$ cat config.mk
export PLATFORM = ihp-sg13g2
export DESIGN_NAME = uart_rx_cfg
export DESIGN_NICKNAME = d
export VERILOG_FILES = /design/src/rtl/uart_rx_cfg.sv
export SDC_FILE = /design/constraint.sdc
export NUM_CORES = 1
export LEC_CHECK = 0
export BUFFER_PORTS_ARGS = -buffer_cell sg13g2_buf_2
export CELL_PAD_IN_SITES_DETAIL_PLACEMENT = 1
export CELL_PAD_IN_SITES_GLOBAL_PLACEMENT = 2
export CORE_ASPECT_RATIO = 1.4
export CORE_UTILIZATION = 37
export CTS_CLUSTER_DIAMETER = 50
export DETAILED_ROUTE_END_ITERATION = 7
export PLACE_DENSITY_LB_ADDON = 0.15
export SLEW_MARGIN = 20
export SYNTH_ARGS = -nofsm -noshare
export SYNTH_HDL_FRONTEND = slang
export SYNTH_SLANG_ARGS = --single-unit
$ cat constraint.sdc
create_clock -name clk -period 1.5 [get_ports clk]
set_clock_uncertainty 0.2 [all_clocks]
set_input_delay 0.15 -clock clk [delete_from_list [all_inputs] [get_ports clk]]
set_output_delay 0.15 -clock clk [all_outputs]
set_load 0.005 [all_outputs]
$ cat src/rtl/uart_rx_cfg.sv
// Configurable UART receiver: DATA_W data bits, optional parity, 1/2 stop bits, valid/ready output.
// Define UART_RX_MAJORITY_EN for 3-sample majority voting at each bit centre.
module uart_rx_cfg #(
  parameter int FCLK      = 50_000_000,
  parameter int BAUD      = 115_200,
  parameter int DATA_W    = 8,
  parameter int PARITY    = 0,
  parameter int STOP_BITS = 1
) (
  input  logic              clk,
  input  logic              rst_n,
  input  logic              rx,
  output logic [DATA_W-1:0] rx_data,
  output logic              rx_valid,
  input  logic              rx_ready,
  output logic              rx_parity_err,
  output logic              rx_frame_err,
  output logic              rx_overrun,
  output logic              rx_idle
);

  localparam int BIT_CNT  = FCLK / BAUD;
  localparam int HALF_CNT = BIT_CNT / 2;
  localparam int CW       = $clog2(BIT_CNT);

  localparam logic [2:0] S_IDLE  = 3'd0;
  localparam logic [2:0] S_START = 3'd1;
  localparam logic [2:0] S_DATA  = 3'd2;
  localparam logic [2:0] S_PAR   = 3'd3;
  localparam logic [2:0] S_STOP  = 3'd4;
  localparam logic [2:0] S_BREAK = 3'd5;

  localparam logic [3:0] DATA_LAST = 4'(DATA_W - 1);
  localparam logic [3:0] STOP_LAST = 4'(STOP_BITS - 1);
  localparam logic       PAR_ODD   = (PARITY == 2);

  if (DATA_W < 5 || DATA_W > 9 || PARITY < 0 || PARITY > 2 ||
      STOP_BITS < 1 || STOP_BITS > 2 || BIT_CNT < 8) begin : g_cfg_err
    $error("uart_rx_cfg: illegal parameter combination");
  end

  logic              rx_meta, rx_s;
  logic [2:0]        state, state_nx;
  logic [CW-1:0]     cnt, ld_val;
  logic              ld;
  logic [3:0]        bcnt;
  logic [DATA_W-1:0] shreg;
  logic              perr, ferr_acc, ferr_now, done;
  logic              busy, sample, sample_en;

  always_ff @(posedge clk or negedge rst_n) begin
    if (!rst_n) begin
      rx_meta <= 1'b1;
      rx_s    <= 1'b1;
    end else begin
      rx_meta <= rx;
      rx_s    <= rx_meta;
    end
  end

  assign busy = (state == S_START) || (state == S_DATA) ||
                (state == S_PAR)   || (state == S_STOP);

`ifdef UART_RX_MAJORITY_EN
  // Vote over cnt==1, cnt==0 and the following cycle; the counter holds at 0
  // for that extra cycle, so reloads are one shorter to keep the bit period.
  localparam int RELOAD_ADJ = 2;
  logic s_d1, s_d2, tick_d;

  always_ff @(posedge clk or negedge rst_n) begin
    if (!rst_n) begin
      s_d1   <= 1'b1;
      s_d2   <= 1'b1;
      tick_d <= 1'b0;
    end else begin
      s_d1   <= rx_s;
      s_d2   <= s_d1;
      tick_d <= busy && (cnt == '0) && !tick_d;
    end
  end

  assign sample_en = tick_d;
  assign sample    = (rx_s & s_d1) | (rx_s & s_d2) | (s_d1 & s_d2);
`else
  localparam int RELOAD_ADJ = 1;

  assign sample_en = busy && (cnt == '0);
  assign sample    = rx_s;
`endif

  localparam logic [CW-1:0] HALF_LD = CW'(HALF_CNT - RELOAD_ADJ);
  localparam logic [CW-1:0] BIT_LD  = CW'(BIT_CNT - RELOAD_ADJ);

  always_comb begin
    state_nx = state;
    ld       = 1'b0;
    ld_val   = BIT_LD;
    done     = 1'b0;
    ferr_now = ferr_acc | ~sample;
    case (state)
      S_IDLE: begin
        if (!rx_s) begin
          ld       = 1'b1;
          ld_val   = HALF_LD;
          state_nx = S_START;
        end
      end
      S_START: begin
        if (sample_en) begin
          if (sample) begin
            state_nx = S_IDLE;
          end else begin
            ld       = 1'b1;
            state_nx = S_DATA;
          end
        end
      end
      S_DATA: begin
        if (sample_en) begin
          ld = 1'b1;
          if (bcnt == DATA_LAST) state_nx = (PARITY != 0) ? S_PAR : S_STOP;
        end
      end
      S_PAR: begin
        if (sample_en) begin
          ld       = 1'b1;
          state_nx = S_STOP;
        end
      end
      S_STOP: begin
        if (sample_en) begin
          if (bcnt == STOP_LAST) begin
            done     = 1'b1;
            state_nx = sample ? S_IDLE : S_BREAK;
          end else begin
            ld = 1'b1;
          end
        end
      end
      S_BREAK: begin
        if (rx_s) state_nx = S_IDLE;
      end
      default: state_nx = S_IDLE;
    endcase
  end

  always_ff @(posedge clk or negedge rst_n) begin
    if (!rst_n) begin
      state         <= S_IDLE;
      cnt           <= '0;
      bcnt          <= '0;
      shreg         <= '0;
      perr          <= 1'b0;
      ferr_acc      <= 1'b0;
      rx_data       <= '0;
      rx_valid      <= 1'b0;
      rx_parity_err <= 1'b0;
      rx_frame_err  <= 1'b0;
      rx_overrun    <= 1'b0;
    end else begin
      state <= state_nx;

      if (ld)              cnt <= ld_val;
      else if (cnt != '0)  cnt <= cnt - 1'b1;

      if (sample_en) begin
        case (state)
          S_START: begin
            bcnt     <= '0;
            perr     <= 1'b0;
            ferr_acc <= 1'b0;
          end
          S_DATA: begin
            shreg <= {sample, shreg[DATA_W-1:1]};
            bcnt  <= (bcnt == DATA_LAST) ? '0 : bcnt + 1'b1;
          end
          S_PAR:   perr <= (^shreg) ^ sample ^ PAR_ODD;
          S_STOP: begin
            ferr_acc <= ferr_now;
            bcnt     <= bcnt + 1'b1;
          end
          default: ;
        endcase
      end

      // A completed frame either replaces the held word or is dropped with an overrun pulse.
      rx_overrun <= 1'b0;
      if (rx_valid && rx_ready) rx_valid <= 1'b0;
      if (done) begin
        if (!rx_valid || rx_ready) begin
          rx_data       <= shreg;
          rx_parity_err <= perr;
          rx_frame_err  <= ferr_now;
          rx_valid      <= 1'b1;
        end else begin
          rx_overrun <= 1'b1;
        end
      end
    end
  end

  assign rx_idle = (state == S_IDLE);

endmodule
==> flow_summary.yaml, run 1 <==
timing:
  worst_pin_slew_ns: 0.228
  tns_ns: 0
  timing.final.crit_share_pct: 95.6
  drv_fanout: 0
  drv_slew: 0
  setup_viol: 0
  post-route-min-period_ns: 1.43
  max_slew_margin_pct: 90.9
  hold_viol_final: 0
  max_freq_ghz: 0.697
worst_setup_path:
  path_max_fanout: 8
  cp_slowest_stage_delay_ns: 0.23
  criticalPathCategory: "flip-flop to flip-flop"
  path_buf_inv: 1
  crit_family: "simple AND/OR/NAND/NOR gates"
  endpoint_kind: "flip-flop"
  worstPathCellList: "nor4_2 -> and3_2 -> and4_2 -> buf_8 -> mux2_1"
  startpoint_type: "flip-flop"
  r2r_cells: 5
  critPathSlowestCell: "and4_2"
  r2r_setup_slack_ns: 0.07
  cp-startpoint: "cnt[3]"
  regToRegStartpoint: "cnt[3]"
  crit_arrival_ns: 1.34
  cp.required_ns: 1.41
  path_depth: 5
  crit_end: "rx_data[6]"
  r2r_end: "rx_data[6]"
clock_network:
  clk_path_buf_depth: 2
  cts_tree: "done"
  clkSinkCount: 40
  clk_pin_slew_ns: 0.04
  cts_root_buf: "buf_4"
  htree_levels: 3
  clock_latency_ns: 0.23
  cts-buffers-inserted: 9
pwr:
  combPwrFrac_pct: 17.6
  power.density_mw_per_mm2: 607
  power.net_switching_mw: 0.592
  pwr-share-clk_pct: 17.7
  power.total_mw: 2.62
  leakagePower_nw: 322
  seq_power_share_pct: 64.7
  intPower_mw: 2.03
  power.share.switching_pct: 22.6
  vdd.ir_drop.worst_mv: 3.19
grt:
  top_usage_layer: "Metal2"
  grt_use_total_pct: 5.90
  grt_pass1_vias: 1839
  use_metal3_pct: 8.42
  grt_pass1_wl_mm: 11.9
  grt_remaining_overflow: 0
  grt_max_degree: 9
  grt_util_metal2_pct: 16.0
  grtUsagemetal4_pct: 0
  antenna_found_initial: 0
die:
  die_w_um: 119
  initial_core_util_pct: 38.5
  dieHeight_um: 153
  design.die.area_mm2: 0.0181
  taps: 0
  core-area_mm2: 0.00947
  io_pins: 17
  rows: 30
placement:
  portBuffers: 16
  place_congestion: 0.473
  dpl.hpwl_mm: 5.47
routing:
  viasPerCell: 6.44
  first_iter_violations: 61
  wl_metal2_mm: 4.34
  firstDrtPassIters: 4
  wl_per_cell_um: 27.7
  routed_wirelength_mm: 7.22
  metal3_length_mm: 2.86
  dr_total_vias: 1681
  dr_wl_metal4_um: 27
  drc_errors: 0
  drt.antenna.violating_nets: 0
synth:
  syn_area_per_cell_um2: 18.4
  synth_nets: 202
  yosysTopAreaCell: "dfrbpq_1"
  synth_warnings: 1
  syn_inst: 198
  ys_seq_area_share_pct: 53.7
  ys_types: 26
  synthMuxAreaShare_pct: 9.95
  ys_top_cells_by_area: "dfrbpq_1, mux2_1, a21oi_1"
  yosysTopAreaCellShare_pct: 53.7
  synth_simple_gate_area_share_pct: 19.2
  synth_xor_area_share_pct: 3.18
  syn_area_mm2: 0.00365
  synth.top_cells.by_count: "dfrbpq_1, mux2_1, a21oi_1"
  synth_seq_cells: 40
  synth_compound_area_share_pct: 10.6
  ys.flop_type: "dfrbpq_1"
  synth_comb_area_leader: "simple AND/OR/NAND/NOR gates"
  synth.most_common_cell: "dfrbpq_1"
run:
  maxCapViolations: 0
cells_and_area:
  fin_util_pct: 45.6
  num-nets-final: 267
  drive_above_1_share_pct: 16.9
  fill_cells: 633
  seqCellArea_mm2: 0.00196
  area_growth_pct: 18.4
  antennaDiodeCount: 0
  multiInputGateArea_mm2: 0.00161
status:
  status: "finished clean"
hold_path:
  min_path_type: "flip-flop to flip-flop"
==> power groups by stage <==
stage	Combinational (mW)	Clock [mW]	Sequential, mW
6_report	0.462	0.466	1.70
4_1_cts	0.453	0.486	1.69
3_5_place_dp	0.442	0	1.71
5_1_grt	0.523	0.528	1.71
3_3_place_gp	0.425	0	1.70
2_1_floorplan	0.263	0	1.70
==> layout make-up <==
| class | count | share of cell area [%] |
|---|---|---|
| sequential | 40 | 45.4 |
| timing repair buffer | 63 | 13.3 |
| inverter | 8 | 1.01 |
| clock buffer | 9 | 3.02 |
| multi-input combinational | 141 | 37.3 |
==> how the worst min path moves through the flow <==
stage          slack [ns]    start  depth (start not counted)  endpoint
3_3_place_gp        -0.01  rx_meta                          0      rx_s
6_report            0.001  rx_meta                          0      rx_s
5_1_grt              0.02  rx_meta                          0      rx_s
3_5_place_dp       -0.005  rx_meta                          0      rx_s
2_1_floorplan       -0.02  rx_meta                          0      rx_s
4_1_cts             0.007  rx_meta                          0      rx_s
==> per-layer routing <==
metal,up-vias,part of all wire [%]
Metal2,801,60
Metal3,10,40
Metal5,-,0
Metal4,0,0.37
Metal1,870,-
==> registers in the layout (all words and copies together), names as in the netlist <==
name,flops
cnt,9
rx_data,8
shreg,8
bcnt,4
state,3
ferr_acc,1
perr,1
rx_frame_err,1
rx_meta,1
rx_overrun,1
rx_parity_err,1
rx_s,1
rx_valid,1
==> through the flow <==
step	hold slack (ns)	std cells	instance area, µm²	worst slack [ns]
3_3_place_gp	-0.0118	246	4040	0.0448
5_1_grt	0.0151	261	4320	-0.000154
6_report	0.00149	261	4320	0.0662
3_5_place_dp	-0.00465	246	4040	0.00457
4_1_cts	0.00688	259	4230	0.0331
2_1_floorplan	-0.0164	198	3650	0.00816
==> cells in the final DEF, fill, tap and decap left out, types with 2 or more instances in the layout <==
master	netlist	routed
nand3_1	8	8
dlygate4sd3_1	0	3
nor3_2	0	2
mux2_1	20	20
o21ai_1	14	14
nand2_1	10	10
buf_8	0	2
nand2b_1	5	5
xor2_1	2	2
or2_1	5	5
dfrbpq_1	40	39
buf_2	3	19
buf_1	5	36
nor2b_1	2	2
a21oi_1	19	18
nor4_1	7	5
a21o_1	5	5
xnor2_1	6	6
nand4_1	4	4
nor4_2	3	5
nor3_1	10	8
inv_1	8	8
nor2_1	14	14
buf_4	1	12
==> cell families after synthesis <==
family | count (synthesis)
flip-flops | 40
XOR/XNOR | 8
AND/OR/NAND/NOR | 73
multiplexers | 20
buffers and inverters | 17
AO/OA/AOI/OAI | 40
==> what timing repair did <==
item | in CTS | in global routing
resized for setup | 0 | 12
setup buffers | 1 | 2
hold endpoints to repair | 7 | 0
setup endpoints to repair | 9 | 22
pin swaps | 1 | 6
hold buffers | 3 | 0
Note: power is estimated with default switching activity, not from simulation.
==> inputs of run 2 (changes only) <==
==> constraint.sdc (replaced) <==
create_clock -name clk -period 1.5 [get_ports clk]
set_clock_uncertainty 0.2 [all_clocks]
set_input_delay 0.3 -clock clk [delete_from_list [all_inputs] [get_ports clk]]
set_output_delay 0.3 -clock clk [all_outputs]
set_load 0.005 [all_outputs]
==> run 2 against run 1 <==
Against the previous run: sequential share of layout area up 0.45 points; total power about the same; first-iteration DRC count up 9.8%; die area unchanged; critical path depth unchanged; sequential cell count unchanged; largest power group unchanged.
==> flow_summary.yaml, run 2 (same netlist as run 1, synthesis figures left out) <==
status:
  status: "finished clean"
cells_and_area:
  final_common_cell: "dfrbpq_1"
  top_register: "cnt"
  drive_above_1_share_pct: 17.4
  fin_cells: 258
  layout_common_cells: "dfrbpq_1, buf_1, mux2_1"
  area_growth_pct: 17.4
  largest_reg_flops: 9
  num-nets-final: 264
  antennaDiodeCount: 0
  fin_area_mm2: 0.00428
  top_regs: "cnt: 9 flops, rx_data: 8 flops, shreg: 8 flops"
clock_network:
  clk_path_buf_depth: 2
  cts_tree: "done"
  htree_levels: 3
  clkSinkCount: 40
  clock_latency_ns: 0.23
  cts_root_buf: "buf_4"
  clk_pin_slew_ns: 0.04
  cts-buffers-inserted: 9
timing:
  setup_viol: 0
  drv_slew: 0
  drv_fanout: 0
  max_freq_ghz: 0.696
  tns_ns: 0
  rsz0062_at_grt: "no"
  worst_slack_ns: 0.0630
  worst_pin_slew_ns: 0.229
  timing.final.crit_share_pct: 95.8
  max_slew_margin_pct: 90.9
  post-route-min-period_ns: 1.44
  hold_viol_final: 0
pwr:
  power.density_mw_per_mm2: 612
  vdd.ir_drop.worst_mv: 3.19
  leakagePower_nw: 323
grt:
  grt_pass1_vias: 1830
  grt_use_total_pct: 5.89
  grt_remaining_overflow: 0
  grt_pass1_wl_mm: 11.9
  grt_max_degree: 9
  antenna_found_initial: 0
placement:
  dpl_worst_slack_ns: 0.00457
  place_congestion: 0.473
  dp_cells: 246
  dpl.hpwl_mm: 5.47
  portBuffers: 16
  placed_cell_area_mm2: 0.00404
worst_setup_path:
  r2r_setup_slack_ns: 0.06
  crit_arrival_ns: 1.34
  worstPathCellList: "nor4_2 -> and3_2 -> and4_2 -> buf_8 -> mux2_1"
  r2r_cells: 5
  startpoint_type: "flip-flop"
  crit_family: "simple AND/OR/NAND/NOR gates"
  endpoint_kind: "flip-flop"
  criticalPathCategory: "flip-flop to flip-flop"
  cp_slowest_stage_delay_ns: 0.23
  path_buf_inv: 1
  regToRegStartpoint: "cnt[3]"
  r2r_end: "rx_data[6]"
  cp.required_ns: 1.41
  critPathSlowestCell: "and4_2"
  path_max_fanout: 8
hold_path:
  holdPathStages: 0
  holdPathEnd: "rx_s"
  min_from: "rx_meta"
  min_path_type: "flip-flop to flip-flop"
routing:
  metal3_length_mm: 2.81
  firstDrtPassIters: 4
  dr_wl_metal4_um: 68
  first_iter_violations: 67
  drc_errors: 0
  drt.antenna.violating_nets: 0
  dr_total_vias: 1674
  viasPerCell: 6.49
  wl_metal2_mm: 4.33
  wl_per_cell_um: 27.9
  routed_wirelength_mm: 7.21
die:
  io_pins: 17
  die_w_um: 119
  design.die.area_mm2: 0.0181
  initial_core_util_pct: 38.5
  dieHeight_um: 153
  core-area_mm2: 0.00947
  rows: 30
  taps: 0
run:
  maxCapViolations: 0
==> run 2: cell types whose count changed in the layout (fill, tap and decap cells not counted), sizes merged <==
| cell | change |
|---|---|
| dlygate4sd3 | -2 |
| buf | -1 |
==> run 2: routing by layer <==
| layer | vias up | GRT usage, % | share of wire (%) |
|---|---|---|---|
| Metal5 | - | 0 | 0 |
| Metal4 | 0 | 0 | 0.94 |
| Metal3 | 22 | 8.38 | 39 |
| Metal2 | 789 | 16.0 | 60 |
| Metal1 | 863 | - | - |
==> run 2: final cells by class <==
class                   instances  area [µm²]
fillers                       636        5190
flip-flops and latches         40        1960
multi-input cells             141        1610
repair buffers                 60         533
clock buffers                   9         131
inverters                       8        43.5
==> run 2: worst max-delay path by stage <==
stage               cells after the start  slack [ns]    from          to
floorplan                               6       0.008  cnt[0]  rx_data[1]
global placement                        5        0.04  cnt[0]      cnt[7]
detailed placement                      6       0.005  cnt[1]     bcnt[2]
CTS                                     7        0.03  cnt[0]    state[0]
global route                            5      0.0005  cnt[2]  rx_data[6]
finish                                  5        0.06  cnt[3]  rx_data[6]
==> run 2: timing repair <==
action	CTS	global route
endpoints found under the setup margin	9	23
resized for setup	0	13
endpoints found under the hold margin	1	0
hold buffers	1	0
pin swaps	1	6
setup buffers	1	1
==> run 2: where the power goes <==
group / total [mW] / switching, mW / internal [mW]
sequential: 1.70 / 0.0789 / 1.62
clock: 0.463 / 0.243 / 0.220
combinational: 0.461 / 0.269 / 0.192
total: 2.62 / 0.591 / 2.03
==> run 2: per-stage QoR <==
stage / hold WS (ns) / utilization (%) / power, mW
after CTS: 0.00688 / 44.3 / 2.63
final: 0.000723 / 45.2 / 2.62
after floorplan: -0.0164 / - / 1.97
after global routing: 0.0151 / 45.2 / 2.75
after global placement: -0.0118 / 42.6 / 2.12
after detailed placement: -0.00465 / 42.6 / 2.15
==> inputs of run 3 (changes only) <==
--- a/config.mk
+++ b/config.mk
@@ -9,10 +9,11 @@
 export CELL_PAD_IN_SITES_DETAIL_PLACEMENT = 1
 export CELL_PAD_IN_SITES_GLOBAL_PLACEMENT = 2
 export CORE_ASPECT_RATIO = 1.4
-export CORE_UTILIZATION = 37
+export CORE_UTILIZATION = 41
 export CTS_CLUSTER_DIAMETER = 50
 export DETAILED_ROUTE_END_ITERATION = 7
 export PLACE_DENSITY_LB_ADDON = 0.15
+export SETUP_SLACK_MARGIN = 0.2
 export SLEW_MARGIN = 20
 export SYNTH_ARGS = -nofsm -noshare
 export SYNTH_HDL_FRONTEND = slang
==> constraint.sdc (replaced) <==
create_clock -name clk -period 1.6 [get_ports clk]
set_clock_uncertainty 0.2 [all_clocks]
set_input_delay 0.32 -clock clk [delete_from_list [all_inputs] [get_ports clk]]
set_output_delay 0.32 -clock clk [all_outputs]
set_load 0.005 [all_outputs]
==> run 3 against run 2 <==
Against the previous run: global-route usage is 0.37 points higher; cell area is 3.4% higher; total power is 2.9% lower; fmax is 0.65% higher; clock-buffer cell count is 7 higher; sequential cell count stayed put.
==> flow_summary.yaml, run 3 (same netlist as run 1, synthesis figures left out) <==
status:
  status: "finished clean"
grt:
  grt_max_degree: 9
  grt_pass1_wl_mm: 11.5
  grt_pass1_vias: 1736
  grt_remaining_overflow: 0
  grt_use_total_pct: 6.26
  antenna_found_initial: 0
clock_network:
  clk_pin_slew_ns: 0.04
  cts_root_buf: "buf_4"
  clkSinkCount: 40
  cts_tree: "done"
  clk_path_buf_depth: 2
  clock_latency_ns: 0.23
  cts-buffers-inserted: 9
  htree_levels: 3
pwr:
  power.net_switching_mw: 0.576
  intPower_mw: 1.97
  leakagePower_nw: 265
  power.density_mw_per_mm2: 575
  pwr-share-clk_pct: 19.2
  combPwrFrac_pct: 17.7
  vdd.ir_drop.worst_mv: 4.39
  power.share.switching_pct: 22.6
  seq_power_share_pct: 63.1
timing:
  max_slew_margin_pct: 90.2
  drv_slew: 0
  max_freq_ghz: 0.700
  hold_viol_final: 0
  setup_viol: 0
  drv_fanout: 0
  worst_slack_ns: 0.172
  tns_ns: 0
  timing.final.crit_share_pct: 89.2
  rsz0062_at_grt: "yes"
  post-route-min-period_ns: 1.43
  worst_pin_slew_ns: 0.247
routing:
  viasPerCell: 6.21
  first_iter_violations: 96
  routed_wirelength_mm: 7.26
  drc_errors: 0
  drt.antenna.violating_nets: 0
  dr_total_vias: 1640
  wl_per_cell_um: 27.5
  firstDrtPassIters: 4
cells_and_area:
  fin_util_pct: 51.0
  layout_common_cells: "buf_1, dfrbpq_1, buf_2"
  final_common_cell: "buf_1"
  area_growth_pct: 21.4
  fin_cells: 264
  fill_cells: 584
  top_regs: "cnt: 9 flops, rx_data: 8 flops, shreg: 8 flops"
  fin_area_mm2: 0.00443
  largest_reg_flops: 9
  top_register: "cnt"
  num-nets-final: 263
  drive_above_1_share_pct: 23.1
  seqCellArea_mm2: 0.00197
  antennaDiodeCount: 0
  multiInputGateArea_mm2: 0.00167
placement:
  dpl.hpwl_mm: 5.12
  place_congestion: 0.485
  placed_cell_area_mm2: 0.00394
  portBuffers: 16
  dpl_worst_slack_ns: 0.0509
  dp_cells: 231
die:
  rows: 29
  io_pins: 17
  die_w_um: 115
  core-area_mm2: 0.00868
  initial_core_util_pct: 42.0
  dieHeight_um: 147
  taps: 0
  design.die.area_mm2: 0.0168
worst_setup_path:
  criticalPathCategory: "flip-flop to flip-flop"
  endpoint_kind: "flip-flop"
  cp.required_ns: 1.50
  startpoint_type: "flip-flop"
  crit_arrival_ns: 1.33
  path_max_fanout: 8
hold_path:
  min_path_type: "flip-flop to flip-flop"
run:
  maxCapViolations: 0
## run 3: repair_timing
action	in CTS	in global routing
gates resized for setup	20	12
setup endpoints to repair	35	37
hold buffers	1	0
pin swaps	7	12
endpoints found under the hold margin	1	0
setup buffers	8	8
## run 3: worst paths after layout
check | endpoint | from | slack [ns] | cells past startpoint
setup reg to reg | rx_data[6] | cnt[0] | 0.17 | 5
max in group asynchronous | perr | rst_n | 0.73 | 3
min in group asynchronous | state[0] | rst_n | 0.15 | 2
hold / removal | rx_s | rx_meta | 0.004 | 0
setup / recovery | rx_data[6] | cnt[0] | 0.17 | 5
hold reg to reg | rx_s | rx_meta | 0.004 | 0
## run 3: per-layer routing
| metal | global-route usage, % | wire, µm | vias up |
|---|---|---|---|
| Metal1 | - | - | 870 |
| Metal4 | 0 | 52 | 0 |
| Metal3 | 8.90 | 2870 | 18 |
| Metal2 | 16.9 | 4330 | 752 |
| Metal5 | 0 | 0 | - |
## run 3: power groups by stage
stage          clock network, mW  registers, mW  logic [mW]
4_1_cts                    0.505           1.60       0.406
6_report                   0.489           1.61       0.450
5_1_grt                    0.546           1.62       0.504
2_1_floorplan                  0           1.60       0.246
3_3_place_gp                   0           1.62       0.336
3_5_place_dp                   0           1.63       0.353
## run 3: final cells by class
| cell class | count | share of cell area (%) |
|---|---|---|
| clock buffers | 16 | 4.10 |
| inverters | 8 | 0.983 |
| flip-flops and latches | 40 | 44.5 |
| repair buffers | 59 | 12.8 |
| multi-input cells | 141 | 37.6 |
## run 3: through the flow
| step | hold WS, ns | total power, mW |
|---|---|---|
| floorplan | -0.0164 | 1.84 |
| global placement | -0.0120 | 1.96 |
| detailed placement | -0.00278 | 1.98 |
| CTS | 0.00928 | 2.51 |
| global route | 0.0139 | 2.67 |
| finish | 0.00392 | 2.55 |
## run 3: worst max-delay path, cell delays in order (launching register included)
cell	delay (ns)
dfrbpq_2	0.21
nor4_2	0.21
and3_1	0.20
and4_2	0.22
buf_8	0.10
mux2_1	0.16
